File: src/rtl/memory_access_stage_pkg.sv
// Shared pipeline definitions for the MEM stage: default widths, FSM encoding and helpers.
package memory_access_stage_pkg;

    localparam int unsigned DEF_DATA_WIDTH     = 32;
    localparam int unsigned DEF_REG_ADDR_WIDTH = 5;
    localparam int unsigned DEF_TIMEOUT        = 16;

    typedef enum logic {
        MEM_IDLE = 1'b0,
        MEM_WAIT = 1'b1
    } memState_t;

    // Word accesses only: the two low byte-address bits must be zero.
    function automatic logic isAligned(input logic [1:0] lowBits);
        return lowBits == 2'b00;
    endfunction

endpackage

File: src/rtl/memory_access_stage_if.sv
// EX/MEM inputs, data-memory handshake and MEM/WB outputs of the MEM stage.
interface memory_access_stage_if
    import memory_access_stage_pkg::*;
#(
    parameter int unsigned DW  = DEF_DATA_WIDTH,
    parameter int unsigned RAW = DEF_REG_ADDR_WIDTH
);
    logic           exValid;
    logic           exMemRead;
    logic           exMemWrite;
    logic           exMemToReg;
    logic           exRegWrite;
    logic [RAW-1:0] exWriteReg;
    logic [DW-1:0]  exResult;
    logic [DW-1:0]  exStoreData;
    logic           stall;

    logic           memReq;
    logic           memWe;
    logic [DW-1:0]  memAddr;
    logic [DW-1:0]  memWdata;
    logic [DW-1:0]  memRdata;
    logic           memAck;

    logic           memToReg;
    logic [DW-1:0]  readData;
    logic [DW-1:0]  result;
    logic           regWrite;
    logic [RAW-1:0] writeReg;
    logic           alignErr;
    logic           busErr;

    // The MEM stage itself: consumes EX/MEM, masters the memory bus, produces MEM/WB.
    modport master (
        input  exValid, exMemRead, exMemWrite, exMemToReg, exRegWrite, exWriteReg,
        input  exResult, exStoreData, memRdata, memAck,
        output stall, memReq, memWe, memAddr, memWdata,
        output memToReg, readData, result, regWrite, writeReg, alignErr, busErr
    );

    // The surrounding pipeline and data memory.
    modport slave (
        output exValid, exMemRead, exMemWrite, exMemToReg, exRegWrite, exWriteReg,
        output exResult, exStoreData, memRdata, memAck,
        input  stall, memReq, memWe, memAddr, memWdata,
        input  memToReg, readData, result, regWrite, writeReg, alignErr, busErr
    );

endinterface

File: src/rtl/memory_access_stage_mem_wb_register.sv
// MEM/WB pipeline register: full load of a new bundle, or a bubble that only clears regWrite.
module mem_wb_register
    import memory_access_stage_pkg::*;
#(
    parameter int unsigned DATA_WIDTH     = DEF_DATA_WIDTH,
    parameter int unsigned REG_ADDR_WIDTH = DEF_REG_ADDR_WIDTH
) (
    input  logic                      clk,
    input  logic                      rstN,
    input  logic                      load,
    input  logic                      bubble,
    input  logic                      nxtMemToReg,
    input  logic [DATA_WIDTH-1:0]     nxtReadData,
    input  logic [DATA_WIDTH-1:0]     nxtResult,
    input  logic                      nxtRegWrite,
    input  logic [REG_ADDR_WIDTH-1:0] nxtWriteReg,
    output logic                      memToReg,
    output logic [DATA_WIDTH-1:0]     readData,
    output logic [DATA_WIDTH-1:0]     result,
    output logic                      regWrite,
    output logic [REG_ADDR_WIDTH-1:0] writeReg
);

    always_ff @(posedge clk or negedge rstN) begin
        if (!rstN) begin
            memToReg <= 1'b0;
            readData <= '0;
            result   <= '0;
            regWrite <= 1'b0;
            writeReg <= '0;
        end else if (load) begin
            memToReg <= nxtMemToReg;
            readData <= nxtReadData;
            result   <= nxtResult;
            regWrite <= nxtRegWrite;
            writeReg <= nxtWriteReg;
        end else if (bubble) begin
            regWrite <= 1'b0;
        end
    end

endmodule

File: src/rtl/memory_access_stage.sv
// MEM stage: issues loads/stores over a req/ack handshake, stalls upstream while busy,
// flags misaligned accesses and timeouts, and feeds the MEM/WB register.
module memory_access_stage
    import memory_access_stage_pkg::*;
#(
    parameter int unsigned DATA_WIDTH     = DEF_DATA_WIDTH,
    parameter int unsigned REG_ADDR_WIDTH = DEF_REG_ADDR_WIDTH,
    parameter int unsigned TIMEOUT        = DEF_TIMEOUT
) (
    input logic                    clk,
    input logic                    rstN,
    memory_access_stage_if.master  bus
);

    localparam int unsigned CNT_WIDTH = $clog2(TIMEOUT + 1);

    memState_t                 state, nextState;
    logic [CNT_WIDTH-1:0]      waitCnt, nextWaitCnt;
    logic                      stallC;
    logic                      startAccess;
    logic                      nextMemReq;
    logic                      nextAlignErr, nextBusErr;

    logic                      memReq, memWe;
    logic [DATA_WIDTH-1:0]     memAddr, memWdata;
    logic                      alignErr, busErr;

    logic                      holdIsLoad, holdMemToReg, holdRegWrite;
    logic [REG_ADDR_WIDTH-1:0] holdWriteReg;
    logic [DATA_WIDTH-1:0]     holdResult;

    logic                      wbLoad, wbBubble;
    logic                      wbMemToReg, wbRegWrite;
    logic [DATA_WIDTH-1:0]     wbReadData, wbResult;
    logic [REG_ADDR_WIDTH-1:0] wbWriteReg;

    logic                      memOp, aligned, timeoutHit;

    assign memOp      = bus.exValid & (bus.exMemRead | bus.exMemWrite);
    assign aligned    = isAligned(bus.exResult[1:0]);
    assign timeoutHit = (waitCnt == CNT_WIDTH'(TIMEOUT));

    // Next-state, stall and MEM/WB load selection.
    always_comb begin
        nextState    = state;
        nextWaitCnt  = waitCnt;
        nextMemReq   = memReq;
        nextAlignErr = 1'b0;
        nextBusErr   = 1'b0;
        stallC       = 1'b0;
        startAccess  = 1'b0;
        wbLoad       = 1'b0;
        wbBubble     = 1'b0;
        wbMemToReg   = bus.exMemToReg;
        wbReadData   = '0;
        wbResult     = bus.exResult;
        wbRegWrite   = bus.exRegWrite;
        wbWriteReg   = bus.exWriteReg;

        case (state)
            MEM_IDLE: begin
                if (!bus.exValid) begin
                    wbBubble = 1'b1;
                end else if (memOp && aligned) begin
                    stallC      = 1'b1;
                    startAccess = 1'b1;
                    wbBubble    = 1'b1;
                    nextMemReq  = 1'b1;
                    nextWaitCnt = CNT_WIDTH'(1);
                    nextState   = MEM_WAIT;
                end else if (memOp) begin
                    nextAlignErr = 1'b1;
                    wbLoad       = 1'b1;
                    wbRegWrite   = 1'b0;
                end else begin
                    wbLoad = 1'b1;
                end
            end
            MEM_WAIT: begin
                wbBubble = 1'b1;
                if (bus.memAck) begin
                    wbLoad      = 1'b1;
                    wbBubble    = 1'b0;
                    wbMemToReg  = holdMemToReg;
                    wbReadData  = holdIsLoad ? bus.memRdata : '0;
                    wbResult    = holdResult;
                    wbRegWrite  = holdRegWrite;
                    wbWriteReg  = holdWriteReg;
                    nextMemReq  = 1'b0;
                    nextWaitCnt = '0;
                    nextState   = MEM_IDLE;
                end else if (timeoutHit) begin
                    // The abandoned instruction retires as a bubble so upstream advances.
                    nextBusErr  = 1'b1;
                    nextMemReq  = 1'b0;
                    nextWaitCnt = '0;
                    nextState   = MEM_IDLE;
                end else begin
                    stallC      = 1'b1;
                    nextWaitCnt = waitCnt + CNT_WIDTH'(1);
                end
            end
            default: begin
                nextState = MEM_IDLE;
            end
        endcase
    end

    always_ff @(posedge clk or negedge rstN) begin
        if (!rstN) begin
            state    <= MEM_IDLE;
            waitCnt  <= '0;
            memReq   <= 1'b0;
            alignErr <= 1'b0;
            busErr   <= 1'b0;
        end else begin
            state    <= nextState;
            waitCnt  <= nextWaitCnt;
            memReq   <= nextMemReq;
            alignErr <= nextAlignErr;
            busErr   <= nextBusErr;
        end
    end

    // Hold registers: the access and its bundle are frozen for the whole WAIT.
    always_ff @(posedge clk or negedge rstN) begin
        if (!rstN) begin
            memWe        <= 1'b0;
            memAddr      <= '0;
            memWdata     <= '0;
            holdIsLoad   <= 1'b0;
            holdMemToReg <= 1'b0;
            holdRegWrite <= 1'b0;
            holdWriteReg <= '0;
            holdResult   <= '0;
        end else if (startAccess) begin
            memWe        <= bus.exMemWrite & ~bus.exMemRead;
            memAddr      <= {bus.exResult[DATA_WIDTH-1:2], 2'b00};
            memWdata     <= bus.exStoreData;
            holdIsLoad   <= bus.exMemRead;
            holdMemToReg <= bus.exMemToReg;
            holdRegWrite <= bus.exRegWrite;
            holdWriteReg <= bus.exWriteReg;
            holdResult   <= bus.exResult;
        end
    end

    logic                      wbMemToRegQ, wbRegWriteQ;
    logic [DATA_WIDTH-1:0]     wbReadDataQ, wbResultQ;
    logic [REG_ADDR_WIDTH-1:0] wbWriteRegQ;

    mem_wb_register #(
        .DATA_WIDTH    (DATA_WIDTH),
        .REG_ADDR_WIDTH(REG_ADDR_WIDTH)
    ) u_memWb (
        .clk        (clk),
        .rstN       (rstN),
        .load       (wbLoad),
        .bubble     (wbBubble),
        .nxtMemToReg(wbMemToReg),
        .nxtReadData(wbReadData),
        .nxtResult  (wbResult),
        .nxtRegWrite(wbRegWrite),
        .nxtWriteReg(wbWriteReg),
        .memToReg   (wbMemToRegQ),
        .readData   (wbReadDataQ),
        .result     (wbResultQ),
        .regWrite   (wbRegWriteQ),
        .writeReg   (wbWriteRegQ)
    );

    // Stall is masked while reset is held so nothing toggles upstream.
    assign bus.stall    = rstN & stallC;
    assign bus.memReq   = memReq;
    assign bus.memWe    = memWe;
    assign bus.memAddr  = memAddr;
    assign bus.memWdata = memWdata;
    assign bus.memToReg = wbMemToRegQ;
    assign bus.readData = wbReadDataQ;
    assign bus.result   = wbResultQ;
    assign bus.regWrite = wbRegWriteQ;
    assign bus.writeReg = wbWriteRegQ;
    assign bus.alignErr = alignErr;
    assign bus.busErr   = busErr;

endmodule

File: src/flat_wrapper.sv
// flat-port wrapper written by rule: the top's interface ports become plain ports
module memory_access_stage_flat import memory_access_stage_pkg::*;
#(
    parameter int unsigned DATA_WIDTH     = DEF_DATA_WIDTH,
    parameter int unsigned REG_ADDR_WIDTH = DEF_REG_ADDR_WIDTH,
    parameter int unsigned TIMEOUT        = DEF_TIMEOUT
)
  (clk, rstN, bus_exValid, bus_exMemRead, bus_exMemWrite, bus_exMemToReg, bus_exRegWrite, bus_exWriteReg, bus_exResult, bus_exStoreData, bus_memRdata, bus_memAck, bus_stall, bus_memReq, bus_memWe, bus_memAddr, bus_memWdata, bus_memToReg, bus_readData, bus_result, bus_regWrite, bus_writeReg, bus_alignErr, bus_busErr);
  memory_access_stage_if #(.DW((32)), .RAW((5))) bus_i ();
  input logic clk;
  input logic rstN;
  input wire logic [$bits(bus_i.exValid)-1:0] bus_exValid;
  input wire logic [$bits(bus_i.exMemRead)-1:0] bus_exMemRead;
  input wire logic [$bits(bus_i.exMemWrite)-1:0] bus_exMemWrite;
  input wire logic [$bits(bus_i.exMemToReg)-1:0] bus_exMemToReg;
  input wire logic [$bits(bus_i.exRegWrite)-1:0] bus_exRegWrite;
  input wire logic [$bits(bus_i.exWriteReg)-1:0] bus_exWriteReg;
  input wire logic [$bits(bus_i.exResult)-1:0] bus_exResult;
  input wire logic [$bits(bus_i.exStoreData)-1:0] bus_exStoreData;
  input wire logic [$bits(bus_i.memRdata)-1:0] bus_memRdata;
  input wire logic [$bits(bus_i.memAck)-1:0] bus_memAck;
  output wire logic [$bits(bus_i.stall)-1:0] bus_stall;
  output wire logic [$bits(bus_i.memReq)-1:0] bus_memReq;
  output wire logic [$bits(bus_i.memWe)-1:0] bus_memWe;
  output wire logic [$bits(bus_i.memAddr)-1:0] bus_memAddr;
  output wire logic [$bits(bus_i.memWdata)-1:0] bus_memWdata;
  output wire logic [$bits(bus_i.memToReg)-1:0] bus_memToReg;
  output wire logic [$bits(bus_i.readData)-1:0] bus_readData;
  output wire logic [$bits(bus_i.result)-1:0] bus_result;
  output wire logic [$bits(bus_i.regWrite)-1:0] bus_regWrite;
  output wire logic [$bits(bus_i.writeReg)-1:0] bus_writeReg;
  output wire logic [$bits(bus_i.alignErr)-1:0] bus_alignErr;
  output wire logic [$bits(bus_i.busErr)-1:0] bus_busErr;
  assign bus_i.exValid = bus_exValid;
  assign bus_i.exMemRead = bus_exMemRead;
  assign bus_i.exMemWrite = bus_exMemWrite;
  assign bus_i.exMemToReg = bus_exMemToReg;
  assign bus_i.exRegWrite = bus_exRegWrite;
  assign bus_i.exWriteReg = bus_exWriteReg;
  assign bus_i.exResult = bus_exResult;
  assign bus_i.exStoreData = bus_exStoreData;
  assign bus_i.memRdata = bus_memRdata;
  assign bus_i.memAck = bus_memAck;
  assign bus_stall = bus_i.stall;
  assign bus_memReq = bus_i.memReq;
  assign bus_memWe = bus_i.memWe;
  assign bus_memAddr = bus_i.memAddr;
  assign bus_memWdata = bus_i.memWdata;
  assign bus_memToReg = bus_i.memToReg;
  assign bus_readData = bus_i.readData;
  assign bus_result = bus_i.result;
  assign bus_regWrite = bus_i.regWrite;
  assign bus_writeReg = bus_i.writeReg;
  assign bus_alignErr = bus_i.alignErr;
  assign bus_busErr = bus_i.busErr;
  memory_access_stage #(.DATA_WIDTH(DATA_WIDTH), .REG_ADDR_WIDTH(REG_ADDR_WIDTH), .TIMEOUT(TIMEOUT)) u_core (.clk(clk), .rstN(rstN), .bus(bus_i));
endmodule
File: config.mk
export PLATFORM = asap7
export DESIGN_NAME = memory_access_stage_flat
export DESIGN_NICKNAME = d
export VERILOG_FILES = /design/src/rtl/memory_access_stage_pkg.sv /design/src/rtl/memory_access_stage_if.sv /design/src/rtl/memory_access_stage_mem_wb_register.sv /design/src/rtl/memory_access_stage.sv /design/src/flat_wrapper.sv
export SDC_FILE = /design/constraint.sdc
export NUM_CORES = 1
export LEC_CHECK = 0
export BUFFER_PORTS_ARGS = -buffer_cell BUFx2_ASAP7_75t_R
export CORE_ASPECT_RATIO = 0.75
export CORE_MARGIN = 1.2
export CORE_UTILIZATION = 50
export CORNER = BC
export DETAILED_ROUTE_END_ITERATION = 8
export PLACE_DENSITY = 0.78
export REMOVE_ABC_BUFFERS = 1
export SLEW_MARGIN = 30
export SYNTH_ARGS = -nofsm -noshare
export SYNTH_HDL_FRONTEND = slang
export SYNTH_HIERARCHICAL = 1
export SYNTH_MINIMUM_KEEP_SIZE = 0
export SYNTH_SLANG_ARGS = --single-unit
File: constraint.sdc
# times in ps, capacitances in fF
create_clock -name clk -period 365 [get_ports clk]
set_input_delay 73 -clock clk [delete_from_list [all_inputs] [get_ports clk]]
set_output_delay 73 -clock clk [all_outputs]
set_load 0.5 [all_outputs]
Word-level counts from Yosys, hierarchy flattened
Index checks and enable logic that the tools add are counted.

word-level totals
  bits in registers = 183
  bits of input ports = 109
  output and inout bits = 140
  logic and storage cells = 80

operators by class
  $add $sub $neg = 1
  equality and inequality tests = 4
  muxes and demuxes = 46
  bitwise operators = 6
  reduce and logical (&&, ||, !) cells = 5

operators by type and width
  operator             number
  $mux 32              5
  $mux 5               6
  $mux 1               29
  $pmux 1 s2           5
  $pmux 5 s2           1
  $add 5x1->5 const B  1
  $eq 5x5->1 const B   1
  $and 1x1->1          3
  $ne 3x3->1 const B   1
  $reduce_and 3->1     1
  $logic_not 2->1      1
  $ne 2x1->1 const B   1
  $ne 2x2->1 const B   1
  $not 1->1            2
  $reduce_and 2->1     1
  $reduce_bool 2->1    1
  $logic_and 1x1->1    1
  $or 1x1->1           1

Depth between registers and ports, before layout
Gate-level depths: netlist (run 1).

  depth in word-level cells = 8
  depth in mapped cells = 10

Hierarchy
The synthesis (run 1) kept the hierarchy.

modules (own cells, without submodules)
  module               instances  cells each  area an instance (um^2)  seq. area each (um^2)
  memory_access_stage  1          515         65.508                   31.085
  mem_wb_register      1          301         44.367                   26.915

Least setup slack after synthesis (run 1)
No wires, ideal clock.

  path kind = input port to flip-flop
  from = input bus_memAck
  to = register u_core.u_memWb.readData[20]
  data arrival time = 226.7 ps
  data required time = 350.3 ps
  setup slack = 123.6 ps
  stages on the path = 10
  cells stage by stage = BUFx2 NAND2x1 BUFx3 INVx1 AO21x1 BUFx6f BUFx12f BUFx12f NOR2x1 AO21x1

on the way
  word-level cells in the longest chain between the ends = 2
  elaborated cells between the ends (all ways) = 4
  those cells by class = mux: 4

RTL lines
  what                  RTL line                                   RTL
  from (decl)           flat_wrapper.sv:21                         input wire logic [$bits(bus_i.memAck)-1:0] bus_memAck;
  $mux 1                memory_access_stage.sv:81                  if (bus.memAck) begin
  $pmux 1 s2            memory_access_stage.sv:60                  case (state)
  net u_core.wbLoad     memory_access_stage.sv:32                  logic wbLoad, wbBubble;
  to (signal assigned)  memory_access_stage_mem_wb_register.sv:33  readData <= nxtReadData;
  to (decl)             memory_access_stage_mem_wb_register.sv:18  output logic [DATA_WIDTH-1:0] readData,

The timed path passes the listed nets, and every way through them passes these cells.
A chain may end at the register's enable or synchronous reset.

Final worst setup path (run 1)
  from = register u_core.waitCnt[0]
  to = output bus_stall

on the way
  word-level cells in the longest chain between the ends = 5

RTL lines
  what                    RTL line                    RTL
  from (decl)             memory_access_stage.sv:18   logic [CNT_WIDTH-1:0] waitCnt, nextWaitCnt;
  from (signal assigned)  memory_access_stage.sv:118  waitCnt <= nextWaitCnt;
  $eq 5x5->1              memory_access_stage.sv:41   assign timeoutHit = (waitCnt == CNT_WIDTH'(TIMEOUT));
  $mux 1 (2 in a row)     --
  $pmux 1 s2              --
  net u_core.nextState    memory_access_stage.sv:17   memState_t state, nextState;
  $and 1x1->1             memory_access_stage.sv:173  assign bus.stall = rstN & stallC;
  to (decl)               flat_wrapper.sv:22          output wire logic [$bits(bus_i.stall)-1:0] bus_stall;

The timed path passes the listed nets, and every way through them passes these cells.

==> qor.yml, run 1 <==
postRouteAntennaNets: 0
grt_pass1_wl_um: 3840
routed_wl_um: 2470
nFillCells: 1194
synth.cell_area_sq_um: 110
first_pass_iters: 4
final.setup.tns_ps: 0
finalClockSkew_ps: 3.35
slew_headroom_pct: 32.0
wire_per_inst_um: 1.95
period_minus_slack_ps: 285
ir_drop_mv: 3.74
max_freq_mhz: 3510
hold_viol: 0
max_slew.worst_pin.slew_ps: 218
drive_above_1_share_pct: 28.7
die_h_um: 15.2
vias: 8163
grt.overflow.total: 0
critPathMaxStageDelay_ps: 57
power_w: 0.00171
grt_pass1_vias: 7558
rows: 46
setup_viol: 0
clk_latency_ps: 63
powerDensity_mw_per_mm2: 12500
die-area_sq_um: 297
leakage_nw: 61.4
via_per_inst: 6.45
clkTransAtPathRegs_ps: 15
grt_usage_pct: 10.1
ys_types: 24
arrival_ps: 212
holdCritPathClass: "input port to async pin"
cp_num_buf_inv: 1
cts_buffers: 17
post-cts-setup-buffers: 0
cts_tree: "done"
cts_sinks: 153
area_growth_pct: 24.4
final_common_cell: "BUFx2"
cp-start-kind: "flip-flop"
n_antenna_cell: 0
finalWeightedCongestion: 0.543
synthesis.instances: 816
port-buffer-count: 246
avgSynthCellArea_sq_um: 0.135
core_region_area_sq_um: 212
hpwlAfterDp_um: 1750
worst-path-max-fanout: 7
slowest_stage: "DFFASRHQNx1"
floorplan.initialDensity_pct: 51.8
drc: 0
htreeDepth: 4
setup_ws_ps: 80.0
final_nets: 1269
rsz0062_at_grt: "no"
drv_cap: 0
post-route-period-util_pct: 78.1
seq_area_frac_synth_pct: 52.8
ys_ff_latch: 153
die_x_um: 19.5
cp-end-kind: "output pin"
status: "finished clean"
place_ws_ps: 95.5
cts.repair.resized: 0
drv_slew: 0
synth_warnings: 34
grt_start_max_net_pins: 73
crit_type: "flip-flop to output pin"
clock-root-buffer: "BUFx4"
io_pins: 249
cp.required_ps: 292
hold_buffers: 0
dr.first_iter.drc_count: 294
clockBufferDepth: 2
final_cell_mix: "BUFx2, AO21x1, DFFASRHQNx1, TIEHIx1, INVx1"
worstPathCellList: "AND4x1 > AO21x1 > NAND2x1 > AND2x2 > BUFx2"
path_delay_family: "flip-flops"
## per-stage QoR
| step | hold WS, ps | instances | utilization, % | cell area (sq um) |
|---|---|---|---|---|
| 3_3_place_gp | 40.8 | 1233 | 62.0 | 131 |
| 4_1_cts | 19.3 | 1265 | 64.5 | 137 |
| 3_5_place_dp | 41.3 | 1233 | 62.0 | 131 |
| 2_1_floorplan | 38.3 | 883 | - | 109 |
| 5_1_grt | 12.1 | 1265 | 64.5 | 137 |
| 6_report | 16.7 | 1265 | 64.5 | 137 |
## kinds of logic after synthesis
family                 share of synthesized area [%]
and+or+nand+nor                                 18.7
other                                          0.119
AOI/OAI and AO/OA                               16.3
DFF                                             52.8
buffers and inverters                           12.0
## where the power goes
part / total [W] / internal (W) / switching (W)
registers: 0.000679 / 0.000621 / 0.0000573
logic: 0.000448 / 0.000224 / 0.000224
clock network: 0.000583 / 0.000316 / 0.000267
total: 0.00171 / 0.00116 / 0.000549
## synth_stat cells
cell           n  area share (%)
AND2x2        34             2.7
AOI21x1        2            0.21
INVx1        142             5.7
AO21x1       183              15
NOR2x1        91             7.2
OAI21x1        5            0.53
DFFASRHQNx1  153              53
BUFx12f        2            0.48
AND2x4         1            0.13
OR2x2          2            0.16
AND4x1         1           0.093
TIELOx1        1           0.040
OR3x1          2            0.16
BUFx3         16             1.3
AND3x1        94             7.5
NAND2x1        6            0.48
BUFx6f         3            0.40
NOR3x1         1            0.15
OR4x1          1           0.093
TIEHIx1        2           0.080
BUFx2         64             4.2
OA21x2         6            0.56
OAI22x1        2            0.27
OA211x2        2            0.21
## registers in the layout, indices dropped and copies added (netlist names)
name and cells:
u_core/bus.alignErr 1, u_core/state 1, u_core/u_memWb/readData 32, u_core/bus.memReq 1
u_core/bus.memWdata 32, u_core/u_memWb/result 32, u_core/waitCnt 5, u_core/u_memWb/writeReg 5
u_core/bus.memWe 1, u_core/u_memWb/memToReg 1, u_core/holdResult 32, u_core/holdWriteReg 5
u_core/bus.busErr 1, u_core/holdIsLoad 1, u_core/holdRegWrite 1, u_core/holdMemToReg 1
u_core/u_memWb/regWrite 1
## final timing paths
| check | start | slack, ps | cells after the start | end |
|---|---|---|---|---|
| worst max-delay path | u_core/waitCnt[0]$_DFFE_PN0P_ | 80 | 5 | bus_stall |
| worst min-delay path | rstN | 17 | 1 | u_core/bus.memWdata[4]$_DFFE_PN0P_ |
| worst max register to register | u_core/state$_DFF_PN0_ | 115 | 4 | u_core/holdResult[31]$_DFFE_PN0P_ |
| worst min register to register | u_core/holdIsLoad$_DFFE_PN0P_ | 43 | 1 | u_core/holdIsLoad$_DFFE_PN0P_ |
| max in group asynchronous | rstN | 246 | 2 | u_core/u_memWb/readData[10]$_DFFE_PN0P_ |
| min in group clk | bus_exStoreData[20] | 22 | 2 | u_core/bus.memWdata[20]$_DFFE_PN0P_ |
## metal layers
| metal | share of wire (%) | wire [um] | track usage, % | vias up |
|---|---|---|---|---|
| M2 | 35 | 866 | 22.6 | 4304 |
| M7 | 0 | 0 | 0 | - |
| M4 | 13 | 332 | 4.76 | 162 |
| M1 | - | - | - | 3067 |
| M6 | 0.081 | 2 | 0 | 0 |
| M5 | 6.1 | 150 | 4.00 | 3 |
| M3 | 45 | 1120 | 18.6 | 627 |
## area by class of cell
type	count	area (sq um)	area share, %
inverter	142	6.21	4.55
sequential	153	58.0	42.4
clock buffer	21	3.92	2.87
timing repair buffer	258	19.2	14.1
tap	92	2.68	1.96
clock inverter	11	1.24	0.907
multi-input combinational	433	38.6	28.2
tie	155	6.78	4.96
Power figures use the tool's default switching activity.
==> run 2: changes to the inputs <==
ABC_AREA = 1   (was default)
CORE_UTILIZATION = 49   (was 50)
clock period = 240 ps   (was 365 ps; I/O delays follow)
==> run 2 against run 1 <==
Compared with the run above:
- synthesized cell count rose by 10%
- critical endpoint unchanged
- combinational power up 97%
- first-iteration DRC count shrank 33%
- register-to-register slack worse by 83 ps
- die area grew 11%
- hold slack got worse by 14 ps
==> qor.yml, run 2 <==
status: "finished clean"
max_freq_mhz: 4310
synth.largest_area_cell: "DFFASRHQNx1"
area_growth_pct: 27.6
via_per_inst: 6.10  # -5.5%
wl_m2_um: 1000  # +16%
vias: 8857  # +8.5%
clockBufferDepth: 2  # unchanged
cp.required_ps: 192  # -100 ps
port-buffer-count: 246  # unchanged
yosys-top-cells-area: "DFFASRHQNx1, OAI21x1, NAND2x1, INVx1, NOR2x1"
hold_viol: 0  # unchanged
power_w: 0.00279  # +63%
setup_viol: 0  # unchanged
routed_wl_um: 2640  # +7.0%
cts_buffers: 17  # unchanged
grt_start_max_net_pins: 71  # -2.7%
synthArstFlopShare_pct: 100  # unchanged
die_x_um: 20.6  # +5.3%
worst-path-max-fanout: 2  # -5
max_slew.worst_pin.slew_ps: 128  # -89.7 ps
synth_ff_type: "DFFASRHQNx1"
clk_latency_ps: 62  # about the same
synthesis.instances: 901  # +10%
r2r_start: "u_core/state$_DFF_PN0_"
grt_usage_pct: 9.70  # -0.40 points
final_nets: 1453  # +14%
fin_util_pct: 64.6  # +0.12 points
min_from: "bus_exResult[15]"
core_region_area_sq_um: 239  # +13%
ys_types: 23  # -4.2%
grt_pass1_vias: 8316  # +10%
crit_type: "flip-flop to output pin"
clkTransAtPathRegs_ps: 13  # -2 ps
cp-start-kind: "flip-flop"
die-area_sq_um: 329  # +11%
wl_m3_um: 1150  # +3.2%
finalWeightedCongestion: 0.559  # +3.0%
floorplan.initialDensity_pct: 50.6  # -1.2 points
synth_warnings: 34  # unchanged
synth_common_cells: "INVx1, DFFASRHQNx1, OAI21x1"
synth_top_cell_area_share_pct: 47.9  # -4.9 points
drc: 0  # unchanged
cts.repair.resized: 0  # unchanged
grt.overflow.total: 0  # unchanged
rows: 49  # +6.5%
finalClockSkew_ps: 4.29  # +0.945 ps
io_pins: 249  # unchanged
crit_path_start: "u_core/state$_DFF_PN0_"
drv_cap: 0  # unchanged
maxUsedRoutingLayer: "M5"
holdCritPathClass: "input port to flip-flop"
final_cell_mix: "BUFx2, INVx1, DFFASRHQNx1, TIEHIx1, OAI21x1"
grt_pass1_wl_um: 4210  # +9.6%
htreeDepth: 4  # unchanged
avgSynthCellArea_sq_um: 0.134  # -0.13%
ys_ff_latch: 153  # unchanged
ir_drop_mv: 8.27  # +120%
drv_slew: 0  # unchanged
die_h_um: 16.0  # +5.1%
cts_sinks: 153  # unchanged
postRouteAntennaNets: 0  # unchanged
dr.first_iter.drc_count: 197  # -33%
arrival_ps: 184  # -28 ps
n_antenna_cell: 0  # unchanged
wire_per_inst_um: 1.82  # -6.8%
seq_area_frac_synth_pct: 47.9  # -4.9 points
nFillCells: 1204  # +0.84%
wl_m4_um: 374  # +13%
slew_headroom_pct: 60.0  # +28 points
final_common_cell: "BUFx2"
post-route-period-util_pct: 96.6
powerDensity_mw_per_mm2: 18000  # +44%
first_pass_iters: 4  # unchanged
clock-root-buffer: "BUFx4"
cp-end-kind: "output pin"
hpwlAfterDp_um: 1990  # +13%
cts_tree: "done"
synth.most_common_cell: "INVx1"
period_minus_slack_ps: 232
synth.cell_area_sq_um: 121  # +10%
leakage_nw: 73.8  # +20%
drive_above_1_share_pct: 30.8  # +2.0 points
whs_ps: 3.15  # -13.6 ps
-- run 2: worst paths after layout --
kind,slack (ps),cells after the start,end
setup / recovery,8,6,bus_stall
min in group asynchronous,12,3,u_core/holdResult[11]$_DFFE_PN0P_
setup reg to reg,32,7,u_core/u_memWb/readData[20]$_DFFE_PN0P_
hold reg to reg,38,1,u_core/u_memWb/result[31]$_DFFE_PN0P_
max in group asynchronous,146,4,u_core/bus.memWdata[21]$_DFFE_PN0P_
hold / removal,3,3,u_core/holdResult[15]$_DFFE_PN0P_
-- run 2: repair_timing --
| action | in CTS | in global routing |
|---|---|---|
| hold buffers | 61 | 5 |
| hold endpoints to repair | 75 | 6 |
| setup buffers | 4 | 3 |
| endpoints found under the setup margin | 1 | 1 |
| pin swaps | 0 | 1 |
-- run 2: cell type report --
type                    count  area (sq um)  area share (%)
tie cells                 155          6.78            4.39
well taps                  98          2.86            1.85
repair buffers            351          27.5            17.8
flip-flops and latches    153          58.0            37.5
clock inverters             9         0.773           0.500
multi-input cells         434          44.5            28.8
inverters                 232          10.2            6.59
clock buffers              21          4.08            2.64
-- run 2: metal layers --
layer / global-route usage [%] / vias up
M1: - / 3359
M2: 22.5 / 4747
M3: 17.3 / 644
M4: 5.27 / 107
M5: 2.91 / 0
M6: 0 / 0
M7: 0 / -
-- run 2: worst max-delay path: stages (launching register included) --
cell and delay (ps):
DFFASRHQNx1 45, NOR2x1 13, INVx1 13, AOI21x1 17, INVx2 9, AOI21x1 9
BUFx2 15
-- run 2: cell families after synthesis --
| family | after synthesis | share of synthesized area, % |
|---|---|---|
| other | 3 | 0.108 |
| DFF | 153 | 47.9 |
| AOI/OAI and AO/OA | 195 | 17.8 |
| and+or+nand+nor | 236 | 18.5 |
| xor gates and xnor gates | 3 | 0.397 |
| buffers and inverters | 311 | 15.3 |
-- run 2: where the power goes --
part | internal (W) | switching (W) | leakage (nW)
Combinational | 0.000380 | 0.000500 | 52.5
Sequential | 0.000945 | 0.0000791 | 16.8
Clock | 0.000495 | 0.000387 | 4.43
Total | 0.00182 | 0.000966 | 73.8
-- run 2: metrics by stage --
| step | instances | setup TNS [ps] | instance area (sq um) | worst slack [ps] |
|---|---|---|---|---|
| floorplan | 974 | -27813 | 119 | -248 |
| global route | 1453 | -0.0686 | 155 | -0.0686 |
| CTS | 1445 | 0 | 154 | 5.40 |
| detailed placement | 1350 | 0 | 144 | 35.9 |
| global placement | 1350 | 0 | 144 | 37.2 |
| finish | 1453 | 0 | 155 | 8.15 |
==> run 3: changes to the inputs <==
PLACE_DENSITY = 0.79   (was 0.78)
SYNTH_HIERARCHICAL = default   (was 1)
SYNTH_MINIMUM_KEEP_SIZE = default   (was 0)
==> run 3 against run 2 <==
Compared with the run above:
- sequential cell count unchanged
- setup slack gained 0.76 ps
- fmax increased by 0.33%
- critical path depth shrank 1
- via count down 5.3%
- global-route usage up 0.18 points
- largest power group unchanged
==> qor.yml, run 3 <==
leakage_nw: 72.1  # -2.2%
drv_cap: 0  # unchanged
cts_sinks: 153  # unchanged
seq_area_frac_synth_pct: 51.0  # +3.1 points
yosys-top-cells-area: "DFFASRHQNx1, NAND2x1, OAI21x1, INVx1, NOR2x1"
port-buffer-count: 246  # unchanged
cts_tree: "done"
max_slew.worst_pin.slew_ps: 133  # +5.27 ps
hpwlAfterDp_um: 1800  # -9.2%
worst-path-max-fanout: 4  # +2
io_pins: 249  # unchanged
die-area_sq_um: 312  # -5.4%
clk_latency_ps: 64  # +2 ps
floorplan.initialDensity_pct: 50.1  # -0.49 points
clkTransAtPathRegs_ps: 14  # about the same
synthSimpleGateAreaFrac_pct: 22.1  # +3.6 points
synth_ff_type: "DFFASRHQNx1"
grt_start_max_net_pins: 62  # -13%
critPathMaxStageDelay_ps: 49  # +4 ps
dr.first_iter.drc_count: 129  # -35%
rsz0062_at_grt: "no"
synth.largest_area_cell: "DFFASRHQNx1"
synth_comb_area_leader: "simple AND/OR/NAND/NOR gates"
drv_slew: 0  # unchanged
clockBufferDepth: 2  # unchanged
htreeDepth: 4  # unchanged
synth_top_cell_area_share_pct: 51.0  # +3.1 points
setup_viol: 0  # unchanged
clock-root-buffer: "BUFx4"
synth.cell_area_sq_um: 114  # -6.2%
vias: 8389  # -5.3%
die_h_um: 15.6  # -2.7%
slowest_stage: "DFFASRHQNx1"
grt_pass1_vias: 7985  # -4.0%
status: "finished clean"
synth_warnings: 1  # -97%
avgSynthCellArea_sq_um: 0.138  # +3.0%
ys_ff_latch: 153  # unchanged
finalWeightedCongestion: 0.548  # -2.1%
cts_buffers: 17  # unchanged
finalClockSkew_ps: 5.02  # +0.728 ps
synth_compound_area_share_pct: 15.1  # -2.7 points
final_cell_mix: "BUFx2, NAND2x1, DFFASRHQNx1, TIEHIx1, INVx1"
synthesis.instances: 821  # -8.9%
core_region_area_sq_um: 227  # -5.3%
cp_num_buf_inv: 2  # -1
drc: 0  # unchanged
ys_types: 24  # +4.3%
rows: 48  # -2.0%
wire_per_inst_um: 1.77  # -2.4%
n_antenna_cell: 0  # unchanged
postRouteAntennaNets: 0  # unchanged
period_minus_slack_ps: 231  # -0.760 ps
fin_util_pct: 67.3  # +2.7 points
grt_pass1_wl_um: 4020  # -4.6%
synth_xor_area_share_pct: 0.423  # +0.026 points
post-route-period-util_pct: 96.3  # -0.32 points
ir_drop_mv: 6.40  # -23%
final_common_cell: "BUFx2"
area_growth_pct: 34.1
max_freq_mhz: 4330  # +0.33%
synth.most_common_cell: "NAND2x1"
cp-end-kind: "output pin"
holdCritPathClass: "input port to flip-flop"
final_nets: 1409  # -3.0%
powerDensity_mw_per_mm2: 18600  # +3.1%
drive_above_1_share_pct: 32.4  # +1.7 points
die_x_um: 20.0  # -2.8%
grt_usage_pct: 9.87  # +0.18 points
grt.overflow.total: 0  # unchanged
via_per_inst: 5.95  # -2.3%
synth_common_cells: "NAND2x1, DFFASRHQNx1, INVx1"
worstPathCellList: "INVx2 > NOR3x1 > AOI21x1 > OA21x2 > BUFx2"
whs_ps: 2.63  # -0.515 ps
cp-start-kind: "flip-flop"
top_regs: "u_core.bus.memWdata: 32 flops, u_core.u_memWb.readData: 32 flops, u_core.u_memWb.result: 32 flops"
cp.required_ps: 192  # about the same
hold_viol: 0  # unchanged
slew_headroom_pct: 58.3  # -1.6 points
routed_wl_um: 2500  # -5.3%
synthAdderAreaFrac_pct: 0  # unchanged
arrival_ps: 183  # about the same
synthArstFlopShare_pct: 100  # unchanged
crit_type: "flip-flop to output pin"
path_delay_family: "flip-flops"
first_pass_iters: 3  # -1
power_w: 0.00283  # +1.7%
[run 3: cell count changes in the layout (fill, tap and decap cells not counted), sizes merged]
cell | previous run | this run
AND2 | 1 | 3
AND3 | 34 | 2
NAND2 | 153 | 228
OA21 | 0 | 3
INV | 241 | 158
BUF | 372 | 396
AOI21 | 4 | 5
NOR2 | 47 | 49
NAND3 | 0 | 1
CKINVDC | 0 | 7
AO22 | 0 | 1
AO21 | 41 | 38
OAI21 | 150 | 110
[run 3: path summary, 6_finish.rpt]
check / cells past startpoint / endpoint / slack (ps) / start
setup / recovery: 5 / bus_stall / 9 / u_core.waitCnt[2]$_DFFE_PN0P_
hold / removal: 3 / u_core.holdRegWrite$_DFFE_PN0P_ / 3 / bus_exRegWrite
setup reg to reg: 8 / u_core.u_memWb.result[9]$_DFFE_PN0P_ / 38 / u_core.state$_DFF_PN0_
hold reg to reg: 1 / u_core.u_memWb.readData[7]$_DFFE_PN0P_ / 38 / u_core.u_memWb.readData[7]$_DFFE_PN0P_
max in group asynchronous: 2 / u_core.bus.memWdata[25]$_DFFE_PN0P_ / 184 / rstN
min in group asynchronous: 2 / u_core.u_memWb.result[23]$_DFFE_PN0P_ / 12 / rstN
[run 3: layout make-up]
type                    instances  area, sq um
inverters                     151         6.69
flip-flops and latches        153         58.0
well taps                      96         2.80
clock inverters                14         2.95
fillers                      1134         74.3
tie cells                     155         6.78
multi-input cells             444         42.8
repair buffers                378         28.9
clock buffers                  18         3.54
[run 3: repair_timing]
action,in CTS,in global routing
hold buffers,93,7
cloned,0,0
gates resized for setup,2,0
endpoints found under the hold margin,93,7
setup buffers,4,4
pin swaps,1,0
setup endpoints to repair,1,1
[run 3: worst min-delay path: stages]
cell and delay [ps]:
BUFx2 13, NAND2x1 10, OAI21x1 6
[run 3: where the power goes]
| group | leakage, nW | internal (W) | switching [W] |
|---|---|---|---|
| registers | 17.1 | 0.00100 | 0.000150 |
| clock network | 4.59 | 0.000462 | 0.000450 |
| logic | 50.5 | 0.000376 | 0.000393 |
| total | 72.1 | 0.00184 | 0.000993 |
[run 3: stage by stage]
stage	instances	area (sq um)	setup TNS, ps	worst slack (ps)
after global placement	1269	138	0	29.0
after CTS	1398	152	0	4.19
final	1409	152	0	8.91
after floorplan	903	114	-41963	-376
after detailed placement	1269	138	0	25.9
after global routing	1409	152	0	1.94
[run 3: per-layer routing]
layer	up-vias	GRT usage, %	part of all wire (%)	wire (um)
M5	0	3.20	4.9	122
M4	139	4.86	14	343
M6	0	0	0	0
M1	3215	-	-	-
M2	4433	22.7	36	901
M3	602	18.1	45	1130
M7	-	0	0	0
[run 3: cells by family (layout without fill, tap and decap cells)]
kind of cell / after synthesis / in the layout
AOI/OAI and AO/OA: 157 / 157
xor gates and xnor gates: 3 / 3
buffers and inverters: 222 / 561
DFF: 153 / 153
other: 2 / 155
and+or+nand+nor: 284 / 284
